$ cat src/rtl/seven_seg_decoder.sv
// Receive-side decoder for a multiplexed 4-digit seven-segment display.
// Optional: SEVEN_SEG_DECODER_CHANGE_ONLY_EN reports only changed values.
module seven_seg_decoder #(
  parameter int unsigned SETTLE_CYCLES  = 16,
  parameter int unsigned TIMEOUT_CYCLES = 2**21
) (
  input  logic        clk,
  input  logic        reset_n,
  input  logic [3:0]  digit_select,
  input  logic [6:0]  led_select,
  output logic [13:0] number,
  output logic        number_valid,
  output logic        frame_error,
  output logic        display_active
);

  localparam int unsigned SW = $clog2(SETTLE_CYCLES);
  localparam int unsigned TW = $clog2(TIMEOUT_CYCLES + 1);

  localparam logic [SW-1:0] SET_MAX = SW'(SETTLE_CYCLES - 1);
  localparam logic [SW-1:0] SET_PRE = SW'(SETTLE_CYCLES - 2);
  localparam logic [TW-1:0] TMO_MAX = TW'(TIMEOUT_CYCLES);
  localparam logic [TW-1:0] TMO_PRE = TW'(TIMEOUT_CYCLES - 1);

  typedef enum logic [1:0] {
    S_COLLECT,
    S_CONVERT,
    S_REPORT
  } state_t;

  logic [3:0]      dig_m_q, dig_s_q, dig_p_q;
  logic [6:0]      seg_m_q, seg_s_q, seg_p_q;

  logic [SW-1:0]   stab_q, stab_d;
  logic [TW-1:0]   tmo_q, tmo_d;
  state_t          state_q, state_d;
  logic [3:0]      mask_q, mask_d;
  logic [3:0][3:0] code_q, code_d;
  logic [3:0]      ill_q, ill_d;
  logic [13:0]     sum_q, sum_d;
  logic [13:0]     num_q, num_d;
  logic            nv_q, nv_d;
  logic            fe_q, fe_d;
  logic            act_q, act_d;
`ifdef SEVEN_SEG_DECODER_CHANGE_ONLY_EN
  logic            first_q, first_d;
`endif

  logic            one_low;
  logic [1:0]      sel;
  logic            changed;
  logic            cap;
  logic            expire;
  logic [4:0]      dec;

  // Active-low {g..a} pattern to {illegal, bcd}; blank reads as 0.
  function automatic logic [4:0] seg_decode(input logic [6:0] p);
    case (p)
      7'b1000000: return 5'd0;
      7'b1111001: return 5'd1;
      7'b0100100: return 5'd2;
      7'b0110000: return 5'd3;
      7'b0011001: return 5'd4;
      7'b0010010: return 5'd5;
      7'b0000010: return 5'd6;
      7'b1111000: return 5'd7;
      7'b0000000: return 5'd8;
      7'b0010000: return 5'd9;
      7'b1111111: return 5'd0;
      default:    return 5'h10;
    endcase
  endfunction

  assign dec = seg_decode(seg_s_q);

  // Two-flop synchronisers plus a one-cycle history for change detection.
  always_ff @(posedge clk or negedge reset_n) begin
    if (!reset_n) begin
      dig_m_q <= 4'hf;
      dig_s_q <= 4'hf;
      dig_p_q <= 4'hf;
      seg_m_q <= 7'h7f;
      seg_s_q <= 7'h7f;
      seg_p_q <= 7'h7f;
    end else begin
      dig_m_q <= digit_select;
      dig_s_q <= dig_m_q;
      dig_p_q <= dig_s_q;
      seg_m_q <= led_select;
      seg_s_q <= seg_m_q;
      seg_p_q <= seg_s_q;
    end
  end

  // Which digit is lit, and whether exactly one anode is driven.
  always_comb begin
    one_low = 1'b1;
    sel     = 2'd0;
    case (dig_s_q)
      4'b1110: sel = 2'd0;
      4'b1101: sel = 2'd1;
      4'b1011: sel = 2'd2;
      4'b0111: sel = 2'd3;
      default: one_low = 1'b0;
    endcase
  end

  // Settling counter; capture fires on the cycle it reaches its limit.
  always_comb begin
    changed = (dig_s_q != dig_p_q) || (seg_s_q != seg_p_q);
    stab_d  = stab_q;
    cap     = 1'b0;
    if (changed || !one_low) begin
      stab_d = '0;
    end else if (stab_q != SET_MAX) begin
      stab_d = stab_q + 1'b1;
      cap    = (stab_q == SET_PRE);
    end
  end

  // Inactivity timer, restarted by any capture.
  always_comb begin
    tmo_d  = tmo_q;
    expire = 1'b0;
    if (cap) begin
      tmo_d = '0;
    end else if (tmo_q != TMO_MAX) begin
      tmo_d  = tmo_q + 1'b1;
      expire = (tmo_q == TMO_PRE);
    end
  end

  // Frame FSM: collect four digits, convert, then report.
  always_comb begin
    state_d = state_q;
    mask_d  = mask_q;
    code_d  = code_q;
    ill_d   = ill_q;
    sum_d   = sum_q;
    num_d   = num_q;
    nv_d    = 1'b0;
    fe_d    = 1'b0;
    act_d   = act_q;
`ifdef SEVEN_SEG_DECODER_CHANGE_ONLY_EN
    first_d = first_q;
`endif
    unique case (state_q)
      S_COLLECT: begin
        if (cap) begin
          code_d[sel] = dec[3:0];
          ill_d[sel]  = dec[4];
          mask_d[sel] = 1'b1;
          if (mask_d == 4'b1111) begin
            state_d = S_CONVERT;
          end
        end
      end
      S_CONVERT: begin
        sum_d = {10'd0, code_q[3]} * 14'd1000
              + {10'd0, code_q[2]} * 14'd100
              + {10'd0, code_q[1]} * 14'd10
              + {10'd0, code_q[0]};
        mask_d  = '0;
        state_d = S_REPORT;
      end
      S_REPORT: begin
        state_d = S_COLLECT;
        ill_d   = '0;
        if (|ill_q) begin
          fe_d = 1'b1;
        end else begin
`ifdef SEVEN_SEG_DECODER_CHANGE_ONLY_EN
          if (first_q || (sum_q != num_q)) begin
            num_d   = sum_q;
            nv_d    = 1'b1;
            first_d = 1'b0;
          end
`else
          num_d = sum_q;
          nv_d  = 1'b1;
`endif
        end
        if (nv_d) begin
          act_d = 1'b1;
        end
      end
      default: state_d = S_COLLECT;
    endcase
    if (expire) begin
      state_d = S_COLLECT;
      mask_d  = '0;
      ill_d   = '0;
      num_d   = num_q;
      nv_d    = 1'b0;
      fe_d    = 1'b0;
      act_d   = 1'b0;
`ifdef SEVEN_SEG_DECODER_CHANGE_ONLY_EN
      first_d = 1'b1;
`endif
    end
  end

  // State register for counters, FSM and outputs.
  always_ff @(posedge clk or negedge reset_n) begin
    if (!reset_n) begin
      stab_q  <= '0;
      tmo_q   <= '0;
      state_q <= S_COLLECT;
      mask_q  <= '0;
      code_q  <= '0;
      ill_q   <= '0;
      sum_q   <= '0;
      num_q   <= '0;
      nv_q    <= 1'b0;
      fe_q    <= 1'b0;
      act_q   <= 1'b0;
`ifdef SEVEN_SEG_DECODER_CHANGE_ONLY_EN
      first_q <= 1'b1;
`endif
    end else begin
      stab_q  <= stab_d;
      tmo_q   <= tmo_d;
      state_q <= state_d;
      mask_q  <= mask_d;
      code_q  <= code_d;
      ill_q   <= ill_d;
      sum_q   <= sum_d;
      num_q   <= num_d;
      nv_q    <= nv_d;
      fe_q    <= fe_d;
      act_q   <= act_d;
`ifdef SEVEN_SEG_DECODER_CHANGE_ONLY_EN
      first_q <= first_d;
`endif
    end
  end

  assign number         = num_q;
  assign number_valid   = nv_q;
  assign frame_error    = fe_q;
  assign display_active = act_q;

endmodule

$ cat config.mk
export PLATFORM = asap7
export DESIGN_NAME = seven_seg_decoder
export DESIGN_NICKNAME = d
export VERILOG_FILES = /design/src/rtl/seven_seg_decoder.sv
export SDC_FILE = /design/constraint.sdc
export NUM_CORES = 1
export LEC_CHECK = 0
export BUFFER_PORTS_ARGS = -buffer_cell BUFx2_ASAP7_75t_R
export CAP_MARGIN = 20
export CELL_PAD_IN_SITES_DETAIL_PLACEMENT = 1
export CELL_PAD_IN_SITES_GLOBAL_PLACEMENT = 1
export CORE_ASPECT_RATIO = 1.5
export CORE_UTILIZATION = 31
export CORNER = BC
export DETAILED_ROUTE_END_ITERATION = 8
export PLACE_DENSITY = 0.59
export SLEW_MARGIN = 30
export SYNTH_ARGS = -nofsm -noshare
export SYNTH_HDL_FRONTEND = slang
export SYNTH_SLANG_ARGS = --single-unit
$ cat constraint.sdc
# times in ps, capacitances in fF
create_clock -name clk -period 910 [get_ports clk]
set_input_delay 182 -clock clk [delete_from_list [all_inputs] [get_ports clk]]
set_output_delay 182 -clock clk [all_outputs]
set_load 1 [all_outputs]
$ cat asap7_excerpts/config.mk
# From asap7/config.mk (excerpt)
# The design's config.mk overrides what is set with ?=.
export DONT_USE_CELLS          = *x1p*_ASAP7* *xp*_ASAP7*
export DONT_USE_CELLS          += SDF* ICG*
export IO_PLACER_H             ?= M4
export IO_PLACER_V             ?= M5
export MIN_ROUTING_LAYER       ?= M2
export MIN_CLK_ROUTING_LAYER   ?= M4
export MAX_ROUTING_LAYER       ?= M7
$ cat asap7_excerpts/tech.lef
# From asap7/lef/asap7_tech_1x_201209.lef (excerpt)
LAYER M1
  TYPE ROUTING ;
  DIRECTION VERTICAL ;
  PITCH 0.036 ;
  WIDTH 0.018 ;
END M1
LAYER M2
  TYPE ROUTING ;
  DIRECTION HORIZONTAL ;
  WIDTH 0.018 ;
  PITCH 0.045 0.036 ;
END M2
LAYER M3
  TYPE ROUTING ;
  DIRECTION VERTICAL ;
  PITCH 0.036 ;
  WIDTH 0.018 ;
END M3
LAYER M4
  TYPE ROUTING ;
  DIRECTION HORIZONTAL ;
  PITCH 0.048 ;
  WIDTH 0.024 ;
END M4
LAYER M5
  TYPE ROUTING ;
  DIRECTION VERTICAL ;
  PITCH 0.048 ;
  WIDTH 0.024 ;
END M5
LAYER M6
  TYPE ROUTING ;
  DIRECTION HORIZONTAL ;
  PITCH 0.064 ;
  WIDTH 0.032 ;
END M6
LAYER M7
  TYPE ROUTING ;
  DIRECTION VERTICAL ;
  PITCH 0.064 ;
  WIDTH 0.032 ;
  TYPE ROUTING ;
  DIRECTION VERTICAL ;
END M7
# From asap7/lef/asap7sc7p5t_28_R_1x_220121a.lef (excerpt)
SITE asap7sc7p5t
  CLASS CORE ;
  SIZE 0.054 BY 0.270 ;
END asap7sc7p5t
$ cat asap7_excerpts/setRC.tcl
# From asap7/setRC.tcl (excerpt)
# kohm/um and fF/um, for estimates until the routed wires are extracted.
set_layer_rc -layer M2 -resistance 4.62311E-02 -capacitance 1.84542E-01
set_layer_rc -layer M3 -resistance 3.63251E-02 -capacitance 1.53955E-01
set_layer_rc -layer M4 -resistance 2.03083E-02 -capacitance 1.89434E-01
set_layer_rc -layer M5 -resistance 1.93005E-02 -capacitance 1.71593E-01
set_layer_rc -layer M6 -resistance 1.18619E-02 -capacitance 1.76146E-01
set_layer_rc -layer M7 -resistance 1.25311E-02 -capacitance 1.47030E-01
set_wire_rc -signal -resistance 3.23151E-02 -capacitance 1.73323E-01
set_wire_rc -clock -resistance 5.13971E-02 -capacitance 1.44549E-01
$ cat asap7_excerpts/cells.lib
/* Excerpt of the cell library that the flow read, with its values unchanged. It holds, for a
   selection of cell families, the type with the most instances after synthesis. Some cells of the
   worst setup path after synthesis are included. Delay tables are given for some arcs of that path,
   cut to the rows and columns near its slews and loads. Of an arc's conditions, only those that set
   its delay on the path are kept. Units and nominal conditions, the same in each file, are given
   once. Other cells, attributes and tables are omitted. */
/* asap7/lib/NLDM/asap7sc7p5t_AO_RVT_FF_nldm_211120.lib.gz */
library (asap7sc7p5t_AO_RVT_FF_nldm_211120) {
  delay_model : table_lookup;
  capacitive_load_unit (1,ff);
  leakage_power_unit : "1pW";
  time_unit : "1ps";
  voltage_unit : "1V";
  nom_temperature : 0;
  nom_voltage : 0.77;
  operating_conditions (PVT_0P77V_0C) {
    process : 1;
    temperature : 0;
    voltage : 0.77;
  }
  lu_table_template (delay_template_7x7_x1) {
    variable_1 : input_net_transition;
    variable_2 : total_output_net_capacitance;
  }
  cell (AO21x1_ASAP7_75t_R) {
    area : 0.08748;
    pin (Y) {
      direction : output;
      function : "(A1 * A2) + (B)";
      max_capacitance : 46.08;
      timing () {
        related_pin : "A1";
        timing_sense : positive_unate;
        timing_type : combinational;
        cell_fall (delay_template_7x7_x1) {
          index_1 ("5, 10, 20");
          index_2 ("1.44, 2.88");
          values ( \
            "16.4411, 20.2241", \
            "17.9323, 21.7202", \
            "20.8265, 24.6215" \
          );
        }
      }
    }
    pin (A1) {
      direction : input;
      capacitance : 0.620008;
    }
    pin (A2) {
      direction : input;
      capacitance : 0.634173;
    }
    pin (B) {
      direction : input;
      capacitance : 0.634463;
    }
  }
}
/* asap7/lib/NLDM/asap7sc7p5t_INVBUF_RVT_FF_nldm_220122.lib.gz */
library (asap7sc7p5t_INVBUF_RVT_FF_nldm_211120) {
  lu_table_template (delay_template_7x7_x1) {
    variable_1 : input_net_transition;
    variable_2 : total_output_net_capacitance;
  }
  cell (BUFx2_ASAP7_75t_R) {
    area : 0.0729;
    pin (Y) {
      direction : output;
      function : "A";
      max_capacitance : 92.16;
      timing () {
        related_pin : "A";
        timing_sense : positive_unate;
        timing_type : combinational;
        cell_rise (delay_template_7x7_x1) {
          index_1 ("5, 10, 20");
          index_2 ("2.88, 5.76");
          values ( \
            "15.1458, 19.2469", \
            "16.6819, 20.7855", \
            "19.4002, 23.4934" \
          );
        }
      }
    }
    pin (A) {
      direction : input;
      capacitance : 0.577042;
    }
  }
  cell (INVx1_ASAP7_75t_R) {
    area : 0.04374;
    leakage_power () {
      value : 32.6162;
    }
    pin (Y) {
      direction : output;
      function : "!A";
      max_capacitance : 46.08;
      timing () {
        related_pin : "A";
        timing_sense : negative_unate;
        timing_type : combinational;
        cell_rise (delay_template_7x7_x1) {
          index_1 ("20, 40, 80");
          index_2 ("1.44, 2.88");
          values ( \
            "11.5546, 16.0743", \
            "15.3862, 21.4407", \
            "20.7902, 28.861" \
          );
        }
      }
    }
    pin (A) {
      direction : input;
      capacitance : 0.683716;
    }
  }
}
/* asap7/lib/NLDM/asap7sc7p5t_OA_RVT_FF_nldm_211120.lib.gz */
library (asap7sc7p5t_OA_RVT_FF_nldm_211120) {
  lu_table_template (delay_template_7x7_x1) {
    variable_1 : input_net_transition;
    variable_2 : total_output_net_capacitance;
  }
  cell (OA31x2_ASAP7_75t_R) {
    area : 0.2187;
    pin (Y) {
      direction : output;
      function : "(A1 * B1) + (A2 * B1) + (A3 * B1)";
      max_capacitance : 92.16;
      timing () {
        related_pin : "A2";
        timing_sense : positive_unate;
        timing_type : combinational;
        cell_fall (delay_template_7x7_x1) {
          index_1 ("40, 80");
          index_2 ("1.44, 2.88, 5.76");
          values ( \
            "23.3305, 25.9597, 30.285", \
            "27.9341, 30.7251, 35.1035" \
          );
        }
      }
    }
    pin (A1) {
      direction : input;
      capacitance : 0.976859;
    }
    pin (A2) {
      direction : input;
      capacitance : 0.981166;
    }
    pin (A3) {
      direction : input;
      capacitance : 1.15869;
    }
    pin (B1) {
      direction : input;
      capacitance : 0.556164;
    }
  }
}
/* asap7/lib/NLDM/asap7sc7p5t_SIMPLE_RVT_FF_nldm_211120.lib.gz */
library (asap7sc7p5t_SIMPLE_RVT_FF_nldm_250407) {
  lu_table_template (delay_template_7x7) {
    variable_1 : input_net_transition;
    variable_2 : total_output_net_capacitance;
  }
  cell (FAx1_ASAP7_75t_R) {
    area : 0.20412;
    pin (CON) {
      direction : output;
      function : "(!A * !B) + (!A * !CI) + (!B * !CI)";
      max_capacitance : 46.08;
    }
    pin (SN) {
      direction : output;
      function : "(A * B * !CI) + (A * !B * CI) + (!A * B * CI) + (!A * !B * !CI)";
      max_capacitance : 46.08;
      timing () {
        related_pin : "CON";
        timing_sense : negative_unate;
        timing_type : combinational_fall;
        when : "(A * B * !CI)";
        cell_fall (delay_template_7x7) {
          index_1 ("40, 80");
          index_2 ("0.72, 1.44");
          values ( \
            "13.8285, 17.8343", \
            "17.2182, 22.5335" \
          );
        }
      }
    }
    pin (A) {
      direction : input;
      capacitance : 2.04328;
    }
    pin (B) {
      direction : input;
      capacitance : 2.24198;
    }
    pin (CI) {
      direction : input;
      capacitance : 1.65129;
    }
  }
  cell (NAND2x1_ASAP7_75t_R) {
    area : 0.08748;
    cell_leakage_power : 73.0228;
    leakage_power () {
      value : 73.0228;
    }
    pin (Y) {
      direction : output;
      function : "(!A) + (!B)";
      max_capacitance : 46.08;
    }
    pin (A) {
      direction : input;
      capacitance : 1.07898;
    }
    pin (B) {
      direction : input;
      capacitance : 1.08055;
    }
  }
  cell (OR2x2_ASAP7_75t_R) {
    area : 0.08748;
    pin (Y) {
      direction : output;
      function : "(A) + (B)";
      max_capacitance : 92.16;
      timing () {
        related_pin : "B";
        timing_sense : positive_unate;
        timing_type : combinational;
        cell_fall (delay_template_7x7) {
          index_1 ("10, 20");
          index_2 ("1.44, 2.88");
          values ( \
            "17.7157, 20.1673", \
            "20.7449, 23.1828" \
          );
        }
      }
    }
    pin (A) {
      direction : input;
      capacitance : 0.574119;
    }
    pin (B) {
      direction : input;
      capacitance : 0.572042;
    }
  }
}
/* asap7/lib/NLDM/asap7sc7p5t_SEQ_RVT_FF_nldm_220123.lib */
library (asap7sc7p5t_SEQ_RVT_FF_nldm_220123) {
  cell (DFFASRHQNx1_ASAP7_75t_R) {
    area : 0.37908;
    leakage_power () {
      value : 190.671;
    }
    pin (QN) {
      direction : output;
      function : "IQN";
      max_capacitance : 46.08;
    }
    pin (CLK) {
      direction : input;
      capacitance : 0.503152;
    }
    pin (D) {
      direction : input;
      capacitance : 0.623429;
    }
    pin (RESETN) {
      direction : input;
      capacitance : 0.802909;
    }
    pin (SETN) {
      direction : input;
      capacitance : 1.16446;
    }
    ff (IQN,IQNN) {
      clear : "!SETN";
      clocked_on : "CLK";
      next_state : "!D";
      preset : "!RESETN";
    }
  }
}
* Use of the excerpt's cells after synthesis
Instances and area:
- DFFASRHQNx1 | number 116, total area 43.973 µm²
- INVx1 | number 78, total area 3.412 µm²
- NAND2x1 | number 54, total area 4.724 µm²
- AO21x1 | number 33, total area 2.887 µm²
- BUFx2 | number 26, total area 1.895 µm²
- OR2x2 | number 11, total area 0.962 µm²
- FAx1 | number 8, total area 1.633 µm²
- OA31x2 | number 3, total area 0.656 µm²
- types not in the excerpt (39) | number 334, total area 37.587 µm²
- total | number 663, total area 97.730 µm²

* Slew, load and delay along the worst setup path after synthesis
Ideal clock, no wire load.
Launch: path kind flip-flop to flip-flop, launch clock arrival 0.0 ps
Arcs:
- DFFASRHQNx1 | pins CLK -> QN, edges rise -> rise, input slew 0.0 ps, load capacitance 0.58 fF, arc delay 34.7 ps, output arrival 34.7 ps
- BUFx2 | pins A -> Y, edges rise -> rise, input slew 12.5 ps, load capacitance 5.46 fF, arc delay 21.0 ps, output arrival 55.8 ps
- INVx1 | pins A -> Y, edges rise -> fall, input slew 19.2 ps, load capacitance 5.42 fF, arc delay 20.2 ps, output arrival 75.9 ps
- FAx1 | pins CI -> CON, edges fall -> rise, input slew 29.4 ps, load capacitance 0.68 fF, arc delay 20.1 ps, output arrival 96.1 ps
- INVx1 | pins A -> Y, edges rise -> fall, input slew 29.4 ps, load capacitance 2.04 fF, arc delay 13.5 ps, output arrival 109.6 ps
- FAx1 | pins A -> CON, edges fall -> rise, input slew 16.7 ps, load capacitance 2.61 fF, arc delay 26.9 ps, output arrival 136.5 ps
- FAx1 | pins CON -> SN, edges rise -> fall, input slew 49.0 ps, load capacitance 1.18 fF, arc delay 17.4 ps, output arrival 153.9 ps
- OR4x1 | pins D -> Y, edges fall -> fall, input slew 29.0 ps, load capacitance 2.95 fF, arc delay 36.7 ps, output arrival 190.6 ps
- INVx1 | pins A -> Y, edges fall -> rise, input slew 21.6 ps, load capacitance 2.70 fF, arc delay 15.9 ps, output arrival 206.5 ps
- FAx1 | pins A -> CON, edges rise -> fall, input slew 20.8 ps, load capacitance 3.94 fF, arc delay 27.8 ps, output arrival 234.3 ps
- OA31x2 | pins A2 -> Y, edges fall -> fall, input slew 46.5 ps, load capacitance 0.56 fF, arc delay 22.5 ps, output arrival 256.8 ps
- OA22x2 | pins B1 -> Y, edges fall -> fall, input slew 7.4 ps, load capacitance 0.56 fF, arc delay 17.9 ps, output arrival 274.7 ps
- OA22x2 | pins B1 -> Y, edges fall -> fall, input slew 7.6 ps, load capacitance 2.33 fF, arc delay 21.0 ps, output arrival 295.7 ps
- MAJx2 | pins B -> Y, edges fall -> fall, input slew 11.6 ps, load capacitance 0.61 fF, arc delay 21.0 ps, output arrival 316.7 ps
- AO21x1 | pins A1 -> Y, edges fall -> fall, input slew 6.9 ps, load capacitance 2.47 fF, arc delay 19.7 ps, output arrival 336.4 ps
- OR2x2 | pins B -> Y, edges fall -> fall, input slew 15.3 ps, load capacitance 1.73 fF, arc delay 19.8 ps, output arrival 356.2 ps
- OR4x1 | pins D -> Y, edges fall -> fall, input slew 8.8 ps, load capacitance 0.44 fF, arc delay 25.0 ps, output arrival 381.2 ps
- OA211x2 | pins C -> Y, edges fall -> fall, input slew 9.0 ps, load capacitance 0.62 fF, arc delay 26.7 ps, output arrival 407.9 ps
At the end point: arrival time 407.9 ps, required time 904.1 ps, path slack 496.2 ps

==> Flow_metrics.wiki <==
{| class="wikitable"
! Metric !! Value
|-
| Status || finished clean
|-
| Worst Setup Start Kind || flip-flop
|-
| Final WS setup || around 430 ps
|-
| Number of unique standard cell types used by synthesis || 47
|-
| Initial cell density of the core || 31.38%
|-
| Classification of the worst setup path || flip-flop to flip-flop
|-
| Iteration count of the initial detailed-routing pass || 2
|-
| DRC violation count after routing || 0
|-
| Floorplan Core Area || between 300 and 400 µm²
|-
| Wire length of the first global-routing pass || 2986 µm
|-
| Path type of the worst min-delay path || flip-flop to flip-flop
|-
| Via count of the routed design || approximately 6100
|-
| Level count of the clock H-tree || 4
|-
| RSZ-0062 raised after global routing || false
|-
| Wire length per cell after detailed routing || 1.846 µm
|-
| Critical Path Sink || sum_q[13]
|-
| TritonCTS clock tree || done
|-
| Relative slew slack || between 50% and 60%
|-
| M3 track demand over resource in global routing || 13.73%
|-
| Signal arrival time at the worst endpoint || between 500 and 600 ps
|-
| Num Clock Sinks || between 100 and 150
|-
| Post-route antenna net violation count || 0
|-
| Final Max Slew Viols || 0
|-
| Worst slack on hold paths || ~28 ps
|-
| Aggregate global routing overflow || 0
|-
| Critical Path Sink Type || flip-flop
|-
| Setup Buffers After CTS || 0
|-
| Area added between synthesis and finish || 18.16%
|-
| Standard-cell row count || 80
|-
| Post-Syn Instances || 663
|-
| Placer congestion estimate || between 0.5 and 0.6
|-
| Worst-case reg-to-reg path depth || 13
|-
| Portion of the post-synthesis area used by sequential elements || 44.99%
|-
| Power per standard cell area || 4067 nW/µm²
|-
| Total Wirelength || roughly 1800 µm
|-
| Post-detail-place hpwl || roughly 1300 µm
|-
| Die height || 23.75 µm
|-
| Worst vdd rail ir drop || around 2100 µV
|-
| Time the final worst path needs with I/O delays and setup || 481.1 ps
|-
| Count of port buffers added during placement || 29
|-
| Maximum number of pins on one net before global-route repair || 69
|-
| Number of buffers added by the clock tree synthesis step || 17
|-
| Number of failing setup endpoints in the final timing report || 0
|-
| Count of hold buffers inserted by post-cts repair || 0
|-
| Number of failing hold endpoints at the final stage || 0
|-
| Post-layout nets || roughly 800
|-
| Leakage power summed over all cells || 64.40 nW
|-
| Antenna cells || 0
|-
| Worst R2R Start || code_q[12]
|-
| Combined area of all synthesized cells || about 98 µm²
|-
| Ys Warns || 1
|-
| Proportion of synthesized flip-flops having asynchronous set or reset || between 90% and 100%
|-
| Number of top-level pins || 30
|-
| Filler Cells Inserted || around 1800
|-
| Post-placement worst setup slack || between 400 and 500 ps
|-
| Initial detailed-routing violation count || 110
|-
| Mean area per synthesized cell || between 0.1 and 0.15 µm²
|-
| Total chip power || about 470 µW
|-
| Worst-case clock skew || between 5 and 6 ps
|-
| FF+latch count, synth || around 120
|-
| Number of max-cap violations || 0
|-
| Die area || 391.7 µm²
|-
| Clk Latency, worst-skew pair || about 59 ps
|-
| Root buffer selected by CTS || BUFx8_ASAP7_75t_R
|-
| Setup slack on the worst flop-to-flop path || around 430 ps
|-
| Via density || 6.285
|-
| Fraction of the cycle the final worst path needs || a little over half
|-
| Post-cts resize count || 0
|-
| Maximum clock path buffer count || 2
|-
| Floorplan die width || 16.50 µm
|-
| WP data required || about 960 ps
|-
| FMAX || between 2000 and 2500 MHz
|-
| CP max FO || 12
|-
| Worst R2R End || sum_q[13]
|-
| Global-route track usage on M2 || between 10% and 20%
|-
| Worst slew pin tran || ~140 ps
|-
| Clock-pin slew of the registers on the worst-case setup and hold paths || ~8.6 ps
|-
| GR Layer Usage M4 || 1.405%
|-
| Global routing usage summed across all routing layers || roughly 6.0%
|-
| Worst setup startpoint || code_q[12]
|-
| Fraction of layout instances using a drive strength above 1 || about 28%
|-
| Via count of the first global-routing pass || 6042
|-
| Primary flip-flop cell chosen by synthesis mapping || DFFASRHQNx1_ASAP7_75t_R
|-
| Most crowded layer after global routing || M3
|-
| Total negative slack for setup checks || 0 ps
|-
| Source of the worst hold timing path || seg_m_q[2]
|}
[kinds of logic after synthesis]
| group | count (synthesis) | share of synthesized area (%) |
|---|---|---|
| other | 1 | 0.04476 |
| buffers and inverters | 107 | 5.729 |
| AOI/OAI and AO/OA | 147 | 17.10 |
| xor gates and xnor gates | 45 | 7.385 |
| and+or+nand+nor | 232 | 22.14 |
| DFF | 116 | 44.99 |
| adders and majority gates | 15 | 2.611 |
[worst min path at each step]
stage | end | slack (ps) | cells past startpoint
5_1_grt | seg_s_q[4] | 30 | 1
3_3_place_gp | dig_s_q[1] | 31 | 1
3_5_place_dp | seg_s_q[6] | 31 | 1
2_1_floorplan | dig_s_q[0] | 31 | 1
6_report | seg_s_q[2] | 28 | 1
4_1_cts | seg_s_q[2] | 28 | 1
[per-layer routing]
layer / wire length, µm / vias up
M1: - / 2403
M2: 665 / 3565
M3: 1030 / 116
M4: 62 / 25
M5: 35 / 0
M6: 0 / 0
M7: 0 / -
[flip-flops by register name, indices dropped and copies added, names as in the netlist]
signal          cells
tmo_q              22
code_q             16
number             14
sum_q              14
seg_m_q             7
seg_p_q             7
seg_s_q             7
dig_m_q             4
dig_p_q             4
dig_s_q             4
ill_q               4
mask_q              4
stab_q              4
state_q             2
display_active      1
frame_error         1
number_valid        1
[synthesized netlist by cell type (all sizes together) (4+ instances only)]
cell type  number  share of area, %
AOI21          10               1.2
OR5             8              0.95
OAI21          23               2.7
MAJ             7              0.94
XNOR2          28               4.6
DFFASRHQN     116                45
NOR2           17               1.5
AND4           17               1.8
AOI211          4              0.72
OR2            15               1.6
AND3           39               3.5
BUF            29               2.2
NAND2          54               4.8
OR3            37               3.4
AND5            5              0.60
AO21           33               3.0
XOR2           17               2.8
OR4            12               1.3
OA21           51               5.3
AO221           4              0.60
INV            78               3.5
OA211           4              0.48
FA              8               1.7
AND2           26               2.3
[layout make-up]
cell class | count | area (µm²) | share of cell area, %
Clock buffer | 28 | 7.377 | 6.389
Clock inverter | 4 | 0.3208 | 0.2778
Inverter | 78 | 3.412 | 2.955
Multi-Input combinational cell | 439 | 48.11 | 41.67
Sequential cell | 116 | 43.97 | 38.08
Tap cell | 160 | 4.666 | 4.040
Tie cell | 116 | 5.074 | 4.394
Timing Repair Buffer | 31 | 2.537 | 2.197
[placed cells by master, fill, tap and decap left out, drive strengths merged, types with 5 or more instances in the layout]
cell	instances
AND2	26
AND3	39
AND4	17
AND5	5
AO21	33
AOI21	10
BUF	59
DFFASRHQN	116
FA	8
INV	82
MAJ	7
NAND2	54
NOR2	17
OA21	51
OAI21	23
OR2	15
OR3	37
OR4	12
OR5	8
TIEHI	116
XNOR2	28
XOR2	17
[power by group]
| group | switching (mW) | leakage, nW | internal [mW] |
|---|---|---|---|
| clock | 0.0949 | 7.51 | 0.231 |
| combinational | 0.0125 | 44.6 | 0.00599 |
| sequential | 0.00324 | 12.3 | 0.122 |
| total | 0.111 | 64.4 | 0.359 |
[per-stage QoR]
stage          utilization (%)  cells  cell area, µm²
4_1_cts                  36.98    971           115.2
5_1_grt                  37.08    972           115.5
3_3_place_gp             34.50    939           107.5
2_1_floorplan                -    778           102.8
6_report                 37.08    972           115.5
3_5_place_dp             34.50    939           107.5
[worst max-delay path, stage by stage, from the launching register on]
cell	delay [ps]
DFFASRHQNx1_ASAP7_75t_R	76
FAx1_ASAP7_75t_R	69
FAx1_ASAP7_75t_R	61
OR4x1_ASAP7_75t_R	38
INVx1_ASAP7_75t_R	17
FAx1_ASAP7_75t_R	30
OA31x2_ASAP7_75t_R	23
OA22x2_ASAP7_75t_R	18
OA22x2_ASAP7_75t_R	22
MAJx2_ASAP7_75t_R	22
AO21x1_ASAP7_75t_R	21
OR2x2_ASAP7_75t_R	21
OR4x1_ASAP7_75t_R	26
OA211x2_ASAP7_75t_R	27
Note: power is estimated with default switching activity, not from simulation.
